[config.mk]
export PLATFORM = ihp-sg13g2
export DESIGN_NAME = multicycle_ctrl_p_flat
export DESIGN_NICKNAME = d
export VERILOG_FILES = /design/src/rtl/multicycle_ctrl_p_if.sv /design/src/rtl/multicycle_ctrl_p.sv /design/src/flat_wrapper.sv
export SDC_FILE = /design/constraint.sdc
export NUM_CORES = 1
export LEC_CHECK = 0
export ABC_AREA = 1
export BUFFER_PORTS_ARGS = -buffer_cell sg13g2_buf_2
export CAP_MARGIN = 20
export CELL_PAD_IN_SITES_DETAIL_PLACEMENT = 1
export CELL_PAD_IN_SITES_GLOBAL_PLACEMENT = 1
export CORE_MARGIN = 22
export CORE_UTILIZATION = 45
export CTS_BUF_LIST = sg13g2_buf_8
export DETAILED_ROUTE_END_ITERATION = 8
export PLACE_DENSITY_LB_ADDON = 0.3
export SLEW_MARGIN = 20
export SYNTH_ARGS = -nofsm -noshare
export SYNTH_HDL_FRONTEND = slang
export SYNTH_SLANG_ARGS = --single-unit
export TNS_END_PERCENT = 10
[constraint.sdc]
create_clock -name clk -period 3.3 [get_ports clk]
set_input_delay 0.33 -clock clk [delete_from_list [all_inputs] [get_ports clk]]
set_output_delay 0.33 -clock clk [all_outputs]
set_load 0.02 [all_outputs]
[src/rtl/multicycle_ctrl_p_if.sv]
// multicycle_ctrl_p_if: opcode and data-memory handshake into the
// controller, datapath control and status out of it.
// Ports (slave = controller side, master = datapath side):
//   opcode, dmem_ready            datapath -> controller
//   pc_write .. reg_read_sel      controller -> datapath enables/selects
//   halted, trap, state_dbg       controller status
interface multicycle_ctrl_p_if #(
    parameter int OPW  = 6,
    parameter int ALUW = 4
);
    logic [OPW-1:0]  opcode;
    logic            dmem_ready;
    logic            pc_write;
    logic            pc_write_cond;
    logic            ir_write;
    logic            reg_write;
    logic            dmem_write;
    logic            dmem_read;
    logic [1:0]      pc_source;
    logic [1:0]      mem_to_reg;
    logic            alu_src_a;
    logic [1:0]      alu_src_b;
    logic [ALUW-1:0] alu_sel;
    logic            reg_read_sel;
    logic            halted;
    logic            trap;
    logic [4:0]      state_dbg;

    modport slave (
        input  opcode, dmem_ready,
        output pc_write, pc_write_cond, ir_write, reg_write,
               dmem_write, dmem_read, pc_source, mem_to_reg,
               alu_src_a, alu_src_b, alu_sel, reg_read_sel,
               halted, trap, state_dbg
    );

    modport master (
        output opcode, dmem_ready,
        input  pc_write, pc_write_cond, ir_write, reg_write,
               dmem_write, dmem_read, pc_source, mem_to_reg,
               alu_src_a, alu_src_b, alu_sel, reg_read_sel,
               halted, trap, state_dbg
    );
endinterface

[src/rtl/multicycle_ctrl_p.sv]
// multicycle_ctrl_p: Moore multicycle controller with memory wait/timeout,
// HALT and illegal-opcode trap. Ports: clk, reset_n, bus (slave modport).
module multicycle_ctrl_p #(
    parameter int OPW         = 6,
    parameter int ALUW        = 4,
    parameter bit MEM_WAIT_EN = 1'b1,
    parameter int MEM_TIMEOUT = 15
) (
    input  logic              clk,
    input  logic              reset_n,
    multicycle_ctrl_p_if.slave bus
);
    localparam int SW = OPW - 2;
    localparam logic [7:0] WAIT_LAST = 8'(MEM_TIMEOUT - 1);

    typedef enum logic [4:0] {
        S_RST    = 5'd0,  S_IF     = 5'd1,  S_ID     = 5'd2,
        S_EX_R   = 5'd3,  S_EX_IS  = 5'd4,  S_EX_IZ  = 5'd5,
        S_WB_ALU = 5'd6,  S_JMP    = 5'd7,  S_R1RD   = 5'd8,
        S_BR     = 5'd9,  S_WB_LI  = 5'd10, S_WB_LUI = 5'd11,
        S_MEM_RD = 5'd12, S_MEM_WR = 5'd13, S_WB_MEM = 5'd14,
        S_HALT   = 5'd15, S_TRAP   = 5'd16
    } state_t;

    typedef struct packed {
        logic            pc_write;
        logic            pc_write_cond;
        logic            ir_write;
        logic            reg_write;
        logic            dmem_write;
        logic            dmem_read;
        logic [1:0]      pc_source;
        logic [1:0]      mem_to_reg;
        logic            alu_src_a;
        logic [1:0]      alu_src_b;
        logic [ALUW-1:0] alu_sel;
        logic            reg_read_sel;
    } ctl_t;

    state_t       st, nxt;
    logic [7:0]   wcnt, wcnt_nxt;
    ctl_t         ctl;
    logic         halted_q, trap_q;
    logic [1:0]   cls;
    logic [SW-1:0] sub;

    assign cls = bus.opcode[OPW-1:OPW-2];
    assign sub = bus.opcode[SW-1:0];

    function automatic logic is_sub(input logic [SW-1:0] s, input int v);
        return s == SW'(v);
    endfunction

    function automatic logic [ALUW-1:0] zx(input logic [3:0] v);
        logic [31:0] w;
        w = {28'd0, v};
        return w[ALUW-1:0];
    endfunction

    // Control word for the state being entered; lo is the sub-op's low
    // nibble, which feeds alu_sel in the EX states.
    function automatic ctl_t decode(input state_t s, input logic [3:0] lo);
        ctl_t c;
        c = '0;
        case (s)
            S_RST: begin
                c.pc_write  = 1'b1;
                c.pc_source = 2'b11;
            end
            S_IF: begin
                c.ir_write  = 1'b1;
                c.pc_write  = 1'b1;
                c.alu_sel   = zx(4'd2);
                c.alu_src_b = 2'b01;
            end
            S_ID: begin
                c.alu_sel   = zx(4'd2);
                c.alu_src_b = 2'b10;
            end
            S_EX_R: begin
                c.alu_sel   = zx(lo);
                c.alu_src_a = 1'b1;
            end
            S_EX_IS: begin
                c.alu_sel   = zx(lo);
                c.alu_src_a = 1'b1;
                c.alu_src_b = 2'b10;
            end
            S_EX_IZ: begin
                c.alu_sel   = zx(lo);
                c.alu_src_a = 1'b1;
                c.alu_src_b = 2'b11;
            end
            S_WB_ALU: c.reg_write = 1'b1;
            S_JMP: begin
                c.pc_write  = 1'b1;
                c.pc_source = 2'b10;
            end
            S_R1RD: begin
                c.reg_read_sel = 1'b1;
                c.alu_sel      = zx(4'd2);
                c.alu_src_b    = 2'b10;
            end
            S_BR: begin
                c.pc_write_cond = 1'b1;
                c.pc_source     = 2'b01;
                c.alu_sel       = zx(4'd3);
                c.alu_src_a     = 1'b1;
                c.reg_read_sel  = 1'b1;
            end
            S_WB_LI: begin
                c.reg_write  = 1'b1;
                c.mem_to_reg = 2'b10;
            end
            S_WB_LUI: begin
                c.reg_write  = 1'b1;
                c.mem_to_reg = 2'b11;
            end
            S_MEM_RD: c.dmem_read = 1'b1;
            S_MEM_WR: c.dmem_write = 1'b1;
            S_WB_MEM: begin
                c.reg_write  = 1'b1;
                c.mem_to_reg = 2'b01;
            end
            default: c = '0;
        endcase
        return c;
    endfunction

    always_comb begin
        nxt      = S_IF;
        wcnt_nxt = 8'd0;
        case (st)
            S_IF: nxt = S_ID;
            S_ID: begin
                case (cls)
                    2'b01: nxt = S_EX_R;
                    2'b00: begin
                        if (sub == '0)
                            nxt = S_IF;
                        else if (&sub)
                            nxt = S_HALT;
                        else
                            nxt = S_JMP;
                    end
                    2'b10: nxt = S_R1RD;
                    default: begin
                        if (is_sub(sub, 2) || is_sub(sub, 3) || is_sub(sub, 7))
                            nxt = S_EX_IS;
                        else if (is_sub(sub, 4) || is_sub(sub, 5) || is_sub(sub, 6))
                            nxt = S_EX_IZ;
                        else if (is_sub(sub, 11))
                            nxt = S_MEM_RD;
                        else if (is_sub(sub, 9) || is_sub(sub, 10) || is_sub(sub, 12))
                            nxt = S_R1RD;
                        else
                            nxt = S_TRAP;
                    end
                endcase
            end
            S_EX_R, S_EX_IS, S_EX_IZ: nxt = S_WB_ALU;
            S_R1RD: begin
                if (cls == 2'b10)
                    nxt = S_BR;
                else if (cls == 2'b11 && is_sub(sub, 9))
                    nxt = S_WB_LI;
                else if (cls == 2'b11 && is_sub(sub, 10))
                    nxt = S_WB_LUI;
                else if (cls == 2'b11 && is_sub(sub, 12))
                    nxt = S_MEM_WR;
                else
                    nxt = S_IF;
            end
            S_MEM_RD, S_MEM_WR: begin
                // ready is checked before the timeout so it wins a tie
                if (!MEM_WAIT_EN || bus.dmem_ready)
                    nxt = (st == S_MEM_RD) ? S_WB_MEM : S_IF;
                else if (wcnt == WAIT_LAST)
                    nxt = S_TRAP;
                else begin
                    nxt      = st;
                    wcnt_nxt = wcnt + 8'd1;
                end
            end
            S_HALT: nxt = S_HALT;
            S_TRAP: nxt = S_TRAP;
            default: nxt = S_IF;
        endcase
    end

    always_ff @(posedge clk or negedge reset_n) begin
        if (!reset_n) begin
            st       <= S_RST;
            wcnt     <= 8'd0;
            ctl      <= decode(S_RST, 4'd0);
            halted_q <= 1'b0;
            trap_q   <= 1'b0;
        end else begin
            st       <= nxt;
            wcnt     <= wcnt_nxt;
            ctl      <= decode(nxt, bus.opcode[3:0]);
            halted_q <= halted_q | (nxt == S_HALT);
            trap_q   <= trap_q | (nxt == S_TRAP);
        end
    end

    assign bus.pc_write      = ctl.pc_write;
    assign bus.pc_write_cond = ctl.pc_write_cond;
    assign bus.ir_write      = ctl.ir_write;
    assign bus.reg_write     = ctl.reg_write;
    assign bus.dmem_write    = ctl.dmem_write;
    assign bus.dmem_read     = ctl.dmem_read;
    assign bus.pc_source     = ctl.pc_source;
    assign bus.mem_to_reg    = ctl.mem_to_reg;
    assign bus.alu_src_a     = ctl.alu_src_a;
    assign bus.alu_src_b     = ctl.alu_src_b;
    assign bus.alu_sel       = ctl.alu_sel;
    assign bus.reg_read_sel  = ctl.reg_read_sel;
    assign bus.halted        = halted_q;
    assign bus.trap          = trap_q;
    assign bus.state_dbg     = st;
endmodule

[src/flat_wrapper.sv]
// flat-port wrapper written by rule: the top's interface ports become plain ports
module multicycle_ctrl_p_flat 
#(
    parameter int OPW         = 6,
    parameter int ALUW        = 4,
    parameter bit MEM_WAIT_EN = 1'b1,
    parameter int MEM_TIMEOUT = 15
)
  (clk, reset_n, bus_opcode, bus_dmem_ready, bus_pc_write, bus_pc_write_cond, bus_ir_write, bus_reg_write, bus_dmem_write, bus_dmem_read, bus_pc_source, bus_mem_to_reg, bus_alu_src_a, bus_alu_src_b, bus_alu_sel, bus_reg_read_sel, bus_halted, bus_trap, bus_state_dbg);
  multicycle_ctrl_p_if #(.OPW(OPW), .ALUW(ALUW)) bus_i ();
  input  logic clk;
  input  logic reset_n;
  input wire logic [$bits(bus_i.opcode)-1:0] bus_opcode;
  input wire logic [$bits(bus_i.dmem_ready)-1:0] bus_dmem_ready;
  output wire logic [$bits(bus_i.pc_write)-1:0] bus_pc_write;
  output wire logic [$bits(bus_i.pc_write_cond)-1:0] bus_pc_write_cond;
  output wire logic [$bits(bus_i.ir_write)-1:0] bus_ir_write;
  output wire logic [$bits(bus_i.reg_write)-1:0] bus_reg_write;
  output wire logic [$bits(bus_i.dmem_write)-1:0] bus_dmem_write;
  output wire logic [$bits(bus_i.dmem_read)-1:0] bus_dmem_read;
  output wire logic [$bits(bus_i.pc_source)-1:0] bus_pc_source;
  output wire logic [$bits(bus_i.mem_to_reg)-1:0] bus_mem_to_reg;
  output wire logic [$bits(bus_i.alu_src_a)-1:0] bus_alu_src_a;
  output wire logic [$bits(bus_i.alu_src_b)-1:0] bus_alu_src_b;
  output wire logic [$bits(bus_i.alu_sel)-1:0] bus_alu_sel;
  output wire logic [$bits(bus_i.reg_read_sel)-1:0] bus_reg_read_sel;
  output wire logic [$bits(bus_i.halted)-1:0] bus_halted;
  output wire logic [$bits(bus_i.trap)-1:0] bus_trap;
  output wire logic [$bits(bus_i.state_dbg)-1:0] bus_state_dbg;
  assign bus_i.opcode = bus_opcode;
  assign bus_i.dmem_ready = bus_dmem_ready;
  assign bus_pc_write = bus_i.pc_write;
  assign bus_pc_write_cond = bus_i.pc_write_cond;
  assign bus_ir_write = bus_i.ir_write;
  assign bus_reg_write = bus_i.reg_write;
  assign bus_dmem_write = bus_i.dmem_write;
  assign bus_dmem_read = bus_i.dmem_read;
  assign bus_pc_source = bus_i.pc_source;
  assign bus_mem_to_reg = bus_i.mem_to_reg;
  assign bus_alu_src_a = bus_i.alu_src_a;
  assign bus_alu_src_b = bus_i.alu_src_b;
  assign bus_alu_sel = bus_i.alu_sel;
  assign bus_reg_read_sel = bus_i.reg_read_sel;
  assign bus_halted = bus_i.halted;
  assign bus_trap = bus_i.trap;
  assign bus_state_dbg = bus_i.state_dbg;
  multicycle_ctrl_p #(.OPW(OPW), .ALUW(ALUW), .MEM_WAIT_EN(MEM_WAIT_EN), .MEM_TIMEOUT(MEM_TIMEOUT)) u_core (.clk(clk), .reset_n(reset_n), .bus(bus_i));
endmodule
# Word-level counts from Yosys, hierarchy flattened
# Index checks and enable logic that the tools add are counted.
[classes]
addsub = 1
eq_ne = 40
n_mux = 30
bitwise_logic = 2
n_reduce_logical = 22
[ops]
columns = ["op", "n"]
rows = [
  ["$eq 5x4->1 const B", 12],
  ["$mux 5", 10],
  ["$pmux 5 s7", 1],
  ["$eq 5x3->1 const B", 6],
  ["$mux 8", 3],
  ["$eq 5x2->1 const B", 4],
  ["$pmux 2 s3", 3],
  ["$eq 4x3->1 const B", 4],
  ["$eq 4x4->1 const B", 4],
  ["$pmux 5 s3", 1],
  ["$reduce_or 3->1", 5],
  ["$mux 4", 3],
  ["$pmux 4 s3", 1],
  ["$eq 5x1->1 const B", 2],
  ["$eq 5x5->1 const B", 2],
  ["$add 8x1->8 const B", 1],
  ["$eq 4x2->1 const B", 2],
  ["$eq 8x4->1 const B", 1],
  ["$mux 1", 8],
  ["$reduce_or 4->1", 2],
  ["$logic_or 1x1->1", 6],
  ["$logic_not 5->1", 1],
  ["$eq 2x2->1 const B", 2],
  ["$logic_not 4->1", 1],
  ["6 further kinds", 10],
]
[totals]
reg_bits = 33
wordCells = 111

# Depth between registers and ports, before layout
# Gate-level depths: netlist of the first run.
[depth]
ltp_word = 12
mapped_depth = 14
ltp_nobuf = 13

# Worst setup path before layout of the first run
# No wires, ideal clock.
[synth_path]
kind = "in2reg"
startpoint = "in bus_opcode[5]"
endpoint = "reg u_core.ctl (netlist bit u_core.bus.alu_sel[1])"
setup_ns = 0.116
arrival_time_ns = 1.073
slack_ns = 2.111
stages = 11
n_path_buf = 0
path_cell_list = "nand2_1 nor2_2 nand2b_1 nand2b_1 nand3_1 inv_1 nor2_1 nand2_1 nand2_1 nor2b_1 nand2_1"
[synth_between]
elab_chain_cells = 10
word_cells_on_any_way = 23
cone_classes = "eq/ne (10); mux (7); reduce/logical (6)"
[synth_rtl]
columns = ["element", "line_no", "text"]
rows = [
  ["start: declaration", "flat_wrapper.sv:13", "input wire logic [$bits(bus_i.opcode)-1:0] bus_opcode;"],
  ["$eq 2x2->1", "multicycle_ctrl_p.sv:165, multicycle_ctrl_p.sv:167, multicycle_ctrl_p.sv:169", ""],
  ["$logic_and 1x1->1", "multicycle_ctrl_p.sv:169", "else if (cls == 2'b11 && is_sub(sub, 12))"],
  ["$mux 4", "multicycle_ctrl_p.sv:169", ""],
  ["$mux 5", "multicycle_ctrl_p.sv:167", "else if (cls == 2'b11 && is_sub(sub, 10))"],
  ["$mux 5", "multicycle_ctrl_p.sv:165", "else if (cls == 2'b11 && is_sub(sub, 9))"],
  ["$mux 5", "multicycle_ctrl_p.sv:163", "if (cls == 2'b10)"],
  ["$pmux 5 s7 (*)", "multicycle_ctrl_p.sv:133", "case (st)"],
  ["$eq 5x2->1, or another cell as far along", "multicycle_ctrl_p.sv:65", "case (s)"],
  ["$reduce_or 3->1 (no line)", "-", ""],
  ["$pmux 4 s3 (*)", "multicycle_ctrl_p.sv:65", ""],
  ["end signal: assignment", "multicycle_ctrl_p.sv:195", "ctl <= decode(S_RST, 4'd0);"],
  ["end signal: assignment", "multicycle_ctrl_p.sv:201", "ctl <= decode(nxt, bus.opcode[3:0]);"],
  ["end: declaration", "multicycle_ctrl_p.sv:42", "ctl_t ctl;"],
]
# Mark *: on every way between the ends. The rest lies on a longest branch, timed or not.

# Worst setup path in the final report of the first run
[layout_path]
startpoint = "reg u_core.st[2] (netlist: u_core.bus.state_dbg[2])"
endpoint = "reg u_core.ctl (netlist bit u_core.bus.alu_sel[1])"
[layout_between]
elab_chain_cells = 7
word_cells_on_any_way = 26
cone_classes = "eq/ne (17); mux (5); reduce/logical (4)"
[layout_rtl]
columns = ["element", "line_no", "text"]
rows = [
  ["start: declaration", "multicycle_ctrl_p.sv:40", "state_t st, nxt;"],
  ["start signal: assignment", "multicycle_ctrl_p.sv:199", "st <= nxt;"],
  ["$eq 5x4->1", "multicycle_ctrl_p.sv:133, multicycle_ctrl_p.sv:177", ""],
  ["$mux 4", "multicycle_ctrl_p.sv:177", "nxt = (st == S_MEM_RD) ? S_WB_MEM : S_IF;"],
  ["$mux 5", "multicycle_ctrl_p.sv:176", "if (!MEM_WAIT_EN || bus.dmem_ready)"],
  ["$pmux 5 s7 (*)", "multicycle_ctrl_p.sv:133", ""],
  ["$eq 5x2->1, or another cell as far along", "multicycle_ctrl_p.sv:65", ""],
  ["$reduce_or 3->1 (no line)", "-", ""],
  ["$pmux 4 s3 (*)", "multicycle_ctrl_p.sv:65", ""],
]
# Marked as above.

==> results of run 1 <==
-- Yosys cell counts --
| cell | instances | area share, % |
|---|---|---|
| sg13g2_nand2_1 | 50 | 12 |
| sg13g2_nor2_1 | 41 | 9.6 |
| sg13g2_dfrbpq_1 | 33 | 52 |
| sg13g2_inv_1 | 32 | 5.6 |
| sg13g2_nand3_1 | 11 | 3.2 |
| sg13g2_nor2b_1 | 8 | 2.3 |
| sg13g2_nor3_1 | 8 | 2.3 |
| sg13g2_a21oi_1 | 7 | 2.0 |
| sg13g2_o21ai_1 | 6 | 1.8 |
| sg13g2_nand2b_1 | 5 | 1.5 |
| sg13g2_nor2_2 | 5 | 1.8 |
| sg13g2_nand3b_1 | 3 | 1.2 |
| sg13g2_nor2b_2 | 3 | 1.2 |
| sg13g2_inv_2 | 2 | 0.47 |
| sg13g2_nand2_2 | 2 | 0.70 |
| sg13g2_nand4_1 | 2 | 0.70 |
| sg13g2_or2_1 | 2 | 0.58 |
| sg13g2_a21o_1 | 1 | 0.41 |
| sg13g2_buf_4 | 1 | 0.47 |
| sg13g2_inv_4 | 1 | 0.35 |
-- worst min path at each step --
stage               cells past startpoint                     endpoint                        start  slack (ps)
floorplan                               1     u_core.wcnt[0]$_DFF_PN0_     u_core.wcnt[0]$_DFF_PN0_         260
global placement                        2  u_core.bus.halted$_DFF_PN0_  u_core.bus.halted$_DFF_PN0_         270
CTS                                     2  u_core.bus.halted$_DFF_PN0_  u_core.bus.halted$_DFF_PN0_         290
detailed placement                      2  u_core.bus.halted$_DFF_PN0_  u_core.bus.halted$_DFF_PN0_         280
global route                            1     u_core.wcnt[0]$_DFF_PN0_     u_core.wcnt[0]$_DFF_PN0_         310
finish                                  2  u_core.bus.halted$_DFF_PN0_  u_core.bus.halted$_DFF_PN0_         280
-- per-stage QoR --
step                      cells  total power [mW]
after floorplan             223             0.995
after global placement      259              1.12
after detailed placement    259              1.12
after CTS                   275              1.45
after global routing        275              1.51
final                       275              1.43
-- area by class of cell --
class	instances	area [µm²]	area share [%]
inverter	35	200	5.44
clock buffer	9	212	5.79
sequential	33	1620	44.1
timing repair buffer	37	328	8.95
clock inverter	7	38.1	1.04
multi-input combinational	154	1270	34.7
-- worst max-delay path, cell delays in order (launching register included) --
cell and delay, ps:
sg13g2_dfrbpq_1 260, sg13g2_nand3_1 200, sg13g2_nor2_1 180, sg13g2_nor2_1 80, sg13g2_nand2_1 60, sg13g2_nand3_1 220
sg13g2_nor2b_1 120, sg13g2_nand2_1 80, sg13g2_nand2_1 40, sg13g2_nor2b_1 30, sg13g2_nand2_1 30
-- cell usage in the layout, fill, tap and decap left out, types with 3 or more instances in the layout --
| cell | synthesis | final |
|---|---|---|
| sg13g2_buf_1 | 0 | 4 |
| sg13g2_nor2_1 | 41 | 41 |
| sg13g2_nor2_2 | 5 | 5 |
| sg13g2_nand2b_1 | 5 | 5 |
| sg13g2_buf_2 | 0 | 33 |
| sg13g2_buf_8 | 0 | 9 |
| sg13g2_nor2b_1 | 8 | 8 |
| sg13g2_nand3b_1 | 3 | 3 |
| sg13g2_nor3_1 | 8 | 8 |
| sg13g2_inv_1 | 32 | 39 |
| sg13g2_nand2_1 | 50 | 50 |
| sg13g2_a21oi_1 | 7 | 7 |
| sg13g2_nor2b_2 | 3 | 3 |
| sg13g2_o21ai_1 | 6 | 6 |
| sg13g2_nand3_1 | 11 | 11 |
| sg13g2_dfrbpq_1 | 33 | 33 |
-- power groups by stage --
stage	clock, mW	sequential (mW)	combinational (mW)
after CTS	0.324	0.706	0.416
final	0.319	0.704	0.407
after global routing	0.341	0.711	0.463
after global placement	0	0.708	0.408
after detailed placement	0	0.709	0.415
after floorplan	0	0.742	0.253
-- cell families after synthesis --
| logic type | count (synthesis) | synth area share [%] |
|---|---|---|
| AND/OR/NAND/NOR | 140 | 36.8 |
| buffers and inverters | 36 | 6.90 |
| flip-flops | 33 | 52.1 |
| AO/OA/AOI/OAI | 14 | 4.21 |
-- layer usage --
metal   track usage (%)  vias up  share of wire (%)
Metal1                -      809                  -
Metal2             12.7      643                 54
Metal3             8.64        8                 46
Metal4                0        0               0.23
Metal5                0        -                  0
==> implementation parameters, run 1 <==
Parameter                              Value

Outcome
  Run status ... completed

STA
  Smallest hold slack ... 283 ps
  Worst-case clock skew ... approximately 1.8 ps
  Final hold violation count ... 0
  Worst slew margin relative to its limit ... between 90% and 100%
  Setup repair after global routing missed its margin ... no
  Fin worst setup slack ... 1890 ps
  Final Critical Period ... between 1000 and 1500 ps
  Maximum achievable frequency ... 0.708 GHz
  Total negative slack for setup checks ... 0 ps
  Pins over their fanout limit ... 0
  Slew of the pin with the lowest slew margin ... approximately 240 ps
  Count of final max-slew check failures ... 0
  Final Setup Violations ... 0
  Tcrit/Tclk final ... 42.8%

Final layout
  Final cell area excluding filler cells ... 0.00367 mm²
  Area delta synth->final ... 18.2%
  Register with the most flip-flops ... u_core.wcnt
  Fraction of final layout cells with drive strength greater than 1 ... 20.0%
  Diode insertion count for antenna repair ... 0
  Fillcell total ... 493
  Core occupancy in the finished layout ... 56.0%
  Number of flip-flops in the largest register ... 8
  Final nets ... 279

Critical path
  Setup crit end ... u_core.bus.alu_sel[1]$_DFF_PN0_
  Endpoint of the worst register-to-register path ... u_core.bus.alu_sel[1]$_DFF_PN0_
  Path type of the worst setup path ... register to register
  Capturing element type of the critical path ... register
  Launch point of the critical path ... u_core.bus.state_dbg[2]$_DFF_PN0_
  Register-to-register setup slack ... about 1900 ps
  Startpoint kind of the worst setup timing path ... register
  Worst path arrival time ... 1460 ps
  Maximum fanout along the worst path ... 7
  Worst reg2reg startpoint ... u_core.bus.state_dbg[2]$_DFF_PN0_
  Worst endpoint required time ... 3350 ps
  R2r worst-path depth ... 10

Die
  Core area ... approximately 0.0066 mm²
  Effective utilization at floorplan ... 47.4%
  Top Ports ... 34
  Rows ... 21
  Total die area ... between 0.015 and 0.02 mm²
  Die Span Y ... 127 µm
  Tap cells ... 0
  Die span in x ... 127 µm

Synthesis
  Number of instances in the synthesized netlist ... between 200 and 250
  Net count after synthesis ... 232
  Unique cell type count in the Yosys netlist ... 20
  Post-synthesis sequential area ratio ... between 50% and 60%
  Syn. warnings ... 1
  Area of the mapped netlist ... 0.00310 mm²
  Mean instance size in the synthesized netlist ... 13.9 µm²
  Synthesized flop and latch total ... 33

Power
  Switching power share of the total ... approximately 28%
  Power density over the cells ... 390 mW/mm²
  Clk pwr share ... 22.3%
  Worst ir drop on vdd ... between 2000 and 2500 µV
  P_int ... 1.03 mW
  Share of total power in sequential cells ... approximately 49%
  Leakage ... 168 nW
  Logic pwr share ... 28.5%
  Switch Pwr ... about 400 µW

Route
  DR WL Metal3 ... roughly 2.6 mm
  Antenna Violating Nets Remaining ... 0
  DRT Wirelength ... ~5.7 mm
  Routed length per instance ... 20.6 µm
  DR DRC count ... 0
  Vias per cell ... 5.31
  Routed length on Metal2 ... between 3 and 4 mm
  Length of routed Metal4 wiring ... 13 µm
  Vias ... 1460
  Initial DRC Count ... 35
  First-pass iteration count of the detailed router ... 4

CTS
  Max Buffers Root-to-Sink ... 2
  CTS tree ... built
  # resized after CTS ... 0
  Clock sink total ... 33
  CTS clock-pin slew for the worst setup and hold paths ... around 30 ps
  CTS H-Tree Depth ... 3
  Hold-fix buffers at CTS ... 0
  Cts bufs inserted ... 9
  Post-CTS setup-driven buffer insertion count ... 0
  Clock latency on the worst-skew pair ... 170 ps
  Library cell used as clock root buffer ... sg13g2_buf_8

Placed design
  Final GP Congestion ... 0.496
  Cell area reported after detailed placement ... 0.00342 mm²
  Total of buffers placed on input and output ports ... 33
  Setup Slack @ Placement ... 1790 ps
  HPWL after detailed placement ... 4.61 mm

Global routing
  Vias in the first global route ... 1611
  Wire length of the first global-routing pass ... 9.30 mm
  Pin count of the biggest net entering global routing ... 9
  Aggregate global routing overflow ... 0
  Antenna violations before repair ... 0
  All-Layer GR Usage ... under 10%

Run
  Total of max-cap violations ... 0

Min path
  Type of the worst min-delay path ... register to register
(Power assumes the default switching activity.)
==> run 2, diff against run 1 <==
--- a/config.mk
+++ b/config.mk
@@ -5,7 +5,7 @@
 export SDC_FILE = /design/constraint.sdc
 export NUM_CORES = 1
 export LEC_CHECK = 0
-export ABC_AREA = 1
+export ABC_AREA = 0
 export BUFFER_PORTS_ARGS = -buffer_cell sg13g2_buf_2
 export CAP_MARGIN = 20
 export CELL_PAD_IN_SITES_DETAIL_PLACEMENT = 1
==> constraint.sdc (replaced) <==
create_clock -name clk -period 1.3 [get_ports clk]
set_input_delay 0.13 -clock clk [delete_from_list [all_inputs] [get_ports clk]]
set_output_delay 0.13 -clock clk [all_outputs]
set_load 0.02 [all_outputs]
==> implementation parameters, run 2 <==
Parameter                              Value

Outcome
  Run status ... finished with violations
  Violations in the final reports ... setup timing

Critical path
  Path type of the worst setup path ... register to register
  Worst endpoint required time ... approximately 1400 ps
  Kind of cell with the highest combined delay on the critical path ... simple AND/OR/NAND/NOR gates
  Critical path buffer and inverter count ... 2
  Maximum fanout along the worst path ... 8
  Cell-by-cell listing of the critical path ... buf_4, nor2b_1, and3_1, o21ai_1, nand3b_1, buf_1, nand3_1, a21o_1
  Startpoint kind of the worst setup timing path ... register
  Capturing element type of the critical path ... register
  Maximum cell stage delay along the critical path ... ~220 ps
  Slowest cell on crit path ... sg13g2_dfrbpq_2
  Worst path arrival time ... roughly 1400 ps

Global routing
  Antenna violations before repair ... 0
  Vias in the first global route ... 1723
  Pin count of the biggest net entering global routing ... 9
  All-Layer GR Usage ... 6.51%
  Wire length of the first global-routing pass ... 11.5 mm
  Aggregate global routing overflow ... 0

Synthesis
  Unique cell type count in the Yosys netlist ... 27
  Share of the synthesized area in the top cell type ... about half
  Synth top cells by count ... sg13g2_dfrbpq_1 (33), sg13g2_nor2_1 (22), sg13g2_inv_1 (17)
  Area contributors post-synth ... sg13g2_dfrbpq_1 (52%), sg13g2_nor2_1 (5.1%), sg13g2_nand2_1 (3.7%), sg13g2_o21ai_1 (3.2%), sg13g2_inv_1 (3.0%)
  Number of instances in the synthesized netlist ... 194
  Ys flop type ... sg13g2_dfrbpq_1
  Library cell with the highest instance count after synthesis ... sg13g2_dfrbpq_1
  Net count after synthesis ... 203
  Post-synthesis sequential area ratio ... 51.7%
  Syn. warnings ... 1
  Mean instance size in the synthesized netlist ... 16.1 µm²
  Area of the mapped netlist ... approximately 0.0031 mm²
  Synthesized flop and latch total ... 33
  Area leader, netlist ... sg13g2_dfrbpq_1

Placed design
  Setup Slack @ Placement ... -77.8 ps
  Final GP Congestion ... about 0.5
  Cell area reported after detailed placement ... 0.00365 mm²
  Total of buffers placed on input and output ports ... 33
  HPWL after detailed placement ... 5.78 mm

Route
  Antenna Violating Nets Remaining ... 0
  Vias per cell ... 6.48
  DR DRC count ... 0
  Initial DRC Count ... 185
  Routed length per instance ... 30.2 µm
  Vias ... 1865
  First-pass iteration count of the detailed router ... 4
  DRT Wirelength ... 8.70 mm

STA
  Slew of the pin with the lowest slew margin ... ~230 ps
  Pins over their fanout limit ... 0
  Final Setup Violations ... 11
  Final Critical Period ... 1370 ps
  Worst-case clock skew ... roughly 6.7 ps
  Tcrit/Tclk final ... 106%
  Smallest hold slack ... between 200 and 250 ps
  Fin worst setup slack ... -72.1 ps
  Count of final max-slew check failures ... 0
  Worst slew margin relative to its limit ... 90.8%
  Setup repair after global routing missed its margin ... yes
  Maximum achievable frequency ... 0.729 GHz
  Final hold violation count ... 0

CTS
  Clock latency on the worst-skew pair ... 170 ps
  Clock sink total ... 33
  Library cell used as clock root buffer ... sg13g2_buf_8
  CTS clock-pin slew for the worst setup and hold paths ... 30 ps
  Hold-fix buffers at CTS ... 0
  Cts bufs inserted ... 9
  Max Buffers Root-to-Sink ... 2
  CTS tree ... built
  CTS H-Tree Depth ... 3

Power
  Switch Pwr ... between 1 and 1.5 mW
  Worst ir drop on vdd ... 11400 µV
  Clk pwr share ... 20.7%
  Power density over the cells ... roughly 970 mW/mm²
  Logic pwr share ... 35.7%
  P_int ... 2.80 mW
  Share of total power in sequential cells ... 43.6%
  Switching power share of the total ... 30.5%
  Leakage ... 147 nW

Die
  Core area ... 0.00659 mm²
  Rows ... 21
  Top Ports ... 34
  Die Span Y ... 127 µm
  Die span in x ... 127 µm
  Effective utilization at floorplan ... 47.5%
  Total die area ... between 0.015 and 0.02 mm²
  Tap cells ... 0

Final layout
  Register with the most flip-flops ... u_core.wcnt
  Core occupancy in the finished layout ... between 60% and 70%
  Number of flip-flops in the largest register ... 8
  Fraction of final layout cells with drive strength greater than 1 ... 25.7%
  Final nets ... 292
  Leading cell type in the layout, fill and taps excluded ... sg13g2_buf_1
  Area delta synth->final ... 32.5%
  Final cell area excluding filler cells ... 0.00415 mm²
  Commonest cells after routing, fill and taps aside ... sg13g2_buf_1 (41), sg13g2_buf_2 (38), sg13g2_dfrbpq_1 (26)
  Diode insertion count for antenna repair ... 0

Min path
  Type of the worst min-delay path ... input port to asynchronous set/reset pin

Run
  Total of max-cap violations ... 0
==> run 2: logic make-up after synthesis <==
family / count (synthesis) / synth area share (%)
and+or+nand+nor: 93 / 27.0
AOI/OAI and AO/OA: 35 / 12.1
DFF: 33 / 51.7
buffers and inverters: 24 / 5.10
xor gates and xnor gates: 9 / 4.18
==> run 2: stage by stage <==
| stage | instances | setup TNS, ps | power, mW |
|---|---|---|---|
| 3_3_place_gp | 256 | 0 | 2.81 |
| 5_1_grt | 288 | -1570 | 4.21 |
| 6_report | 288 | -498 | 4.03 |
| 3_5_place_dp | 256 | -372 | 2.87 |
| 4_1_cts | 275 | -16.5 | 3.76 |
| 2_1_floorplan | 194 | 0 | 2.44 |
==> run 2: cell type report <==
| cell class | instances | area (µm²) |
|---|---|---|
| clock inverter | 7 | 38.1 |
| timing repair buffer | 85 | 766 |
| clock buffer | 9 | 212 |
| sequential | 33 | 1630 |
| multi-input combinational | 137 | 1410 |
| inverter | 17 | 94.3 |
| fill | 441 | 2450 |
==> run 2: worst reg2reg max path, stage by stage, from the launching register on <==
cell and delay, ps:
sg13g2_dfrbpq_2 220, sg13g2_buf_4 130, sg13g2_nor2b_1 150, sg13g2_and3_1 150
sg13g2_o21ai_1 60, sg13g2_nand3b_1 100, sg13g2_buf_1 120, sg13g2_nand3_1 170
sg13g2_a21o_1 150
==> run 2: routing by layer <==
metal | vias up | global-route usage (%) | routed length [µm]
Metal1 | 877 | - | -
Metal2 | 912 | 18.3 | 4840
Metal3 | 74 | 8.86 | 3320
Metal4 | 2 | 0.147 | 502
Metal5 | - | 0 | 32
==> run 2: power by group through the flow <==
stage	clock [mW]	combinational, mW	sequential (mW)
after floorplan	0	0.643	1.80
after global placement	0	1.09	1.72
after detailed placement	0	1.15	1.72
after CTS	0.838	1.19	1.72
after global routing	0.885	1.55	1.77
final	0.833	1.44	1.76
==> run 2: worst paths after layout <==
kind,from,endpoint,slack [ps],cells past startpoint
min in group clk,bus_opcode[2],u_core.bus.alu_sel[2]$_DFF_PN0_,270,3
worst max register to register,u_core.bus.state_dbg[2]$_DFF_PN0_,u_core.bus.pc_write$_DFF_PN1_,-70,8
max in group asynchronous,reset_n,u_core.bus.alu_sel[3]$_DFF_PN0_,800,2
worst max-delay path,u_core.bus.state_dbg[2]$_DFF_PN0_,u_core.bus.pc_write$_DFF_PN1_,-70,8
worst min register to register,u_core.bus.halted$_DFF_PN0_,u_core.bus.halted$_DFF_PN0_,290,2
worst min-delay path,reset_n,u_core.bus.alu_src_b[1]$_DFF_PN0_,210,1
==> run 2: what timing repair did <==
| action | 4_1_cts | 5_1_grt |
|---|---|---|
| setup buffers | 3 | 13 |
| endpoints found under the setup margin | 10 | 17 |
| pin swaps | 4 | 14 |
| resized for setup | 5 | 22 |
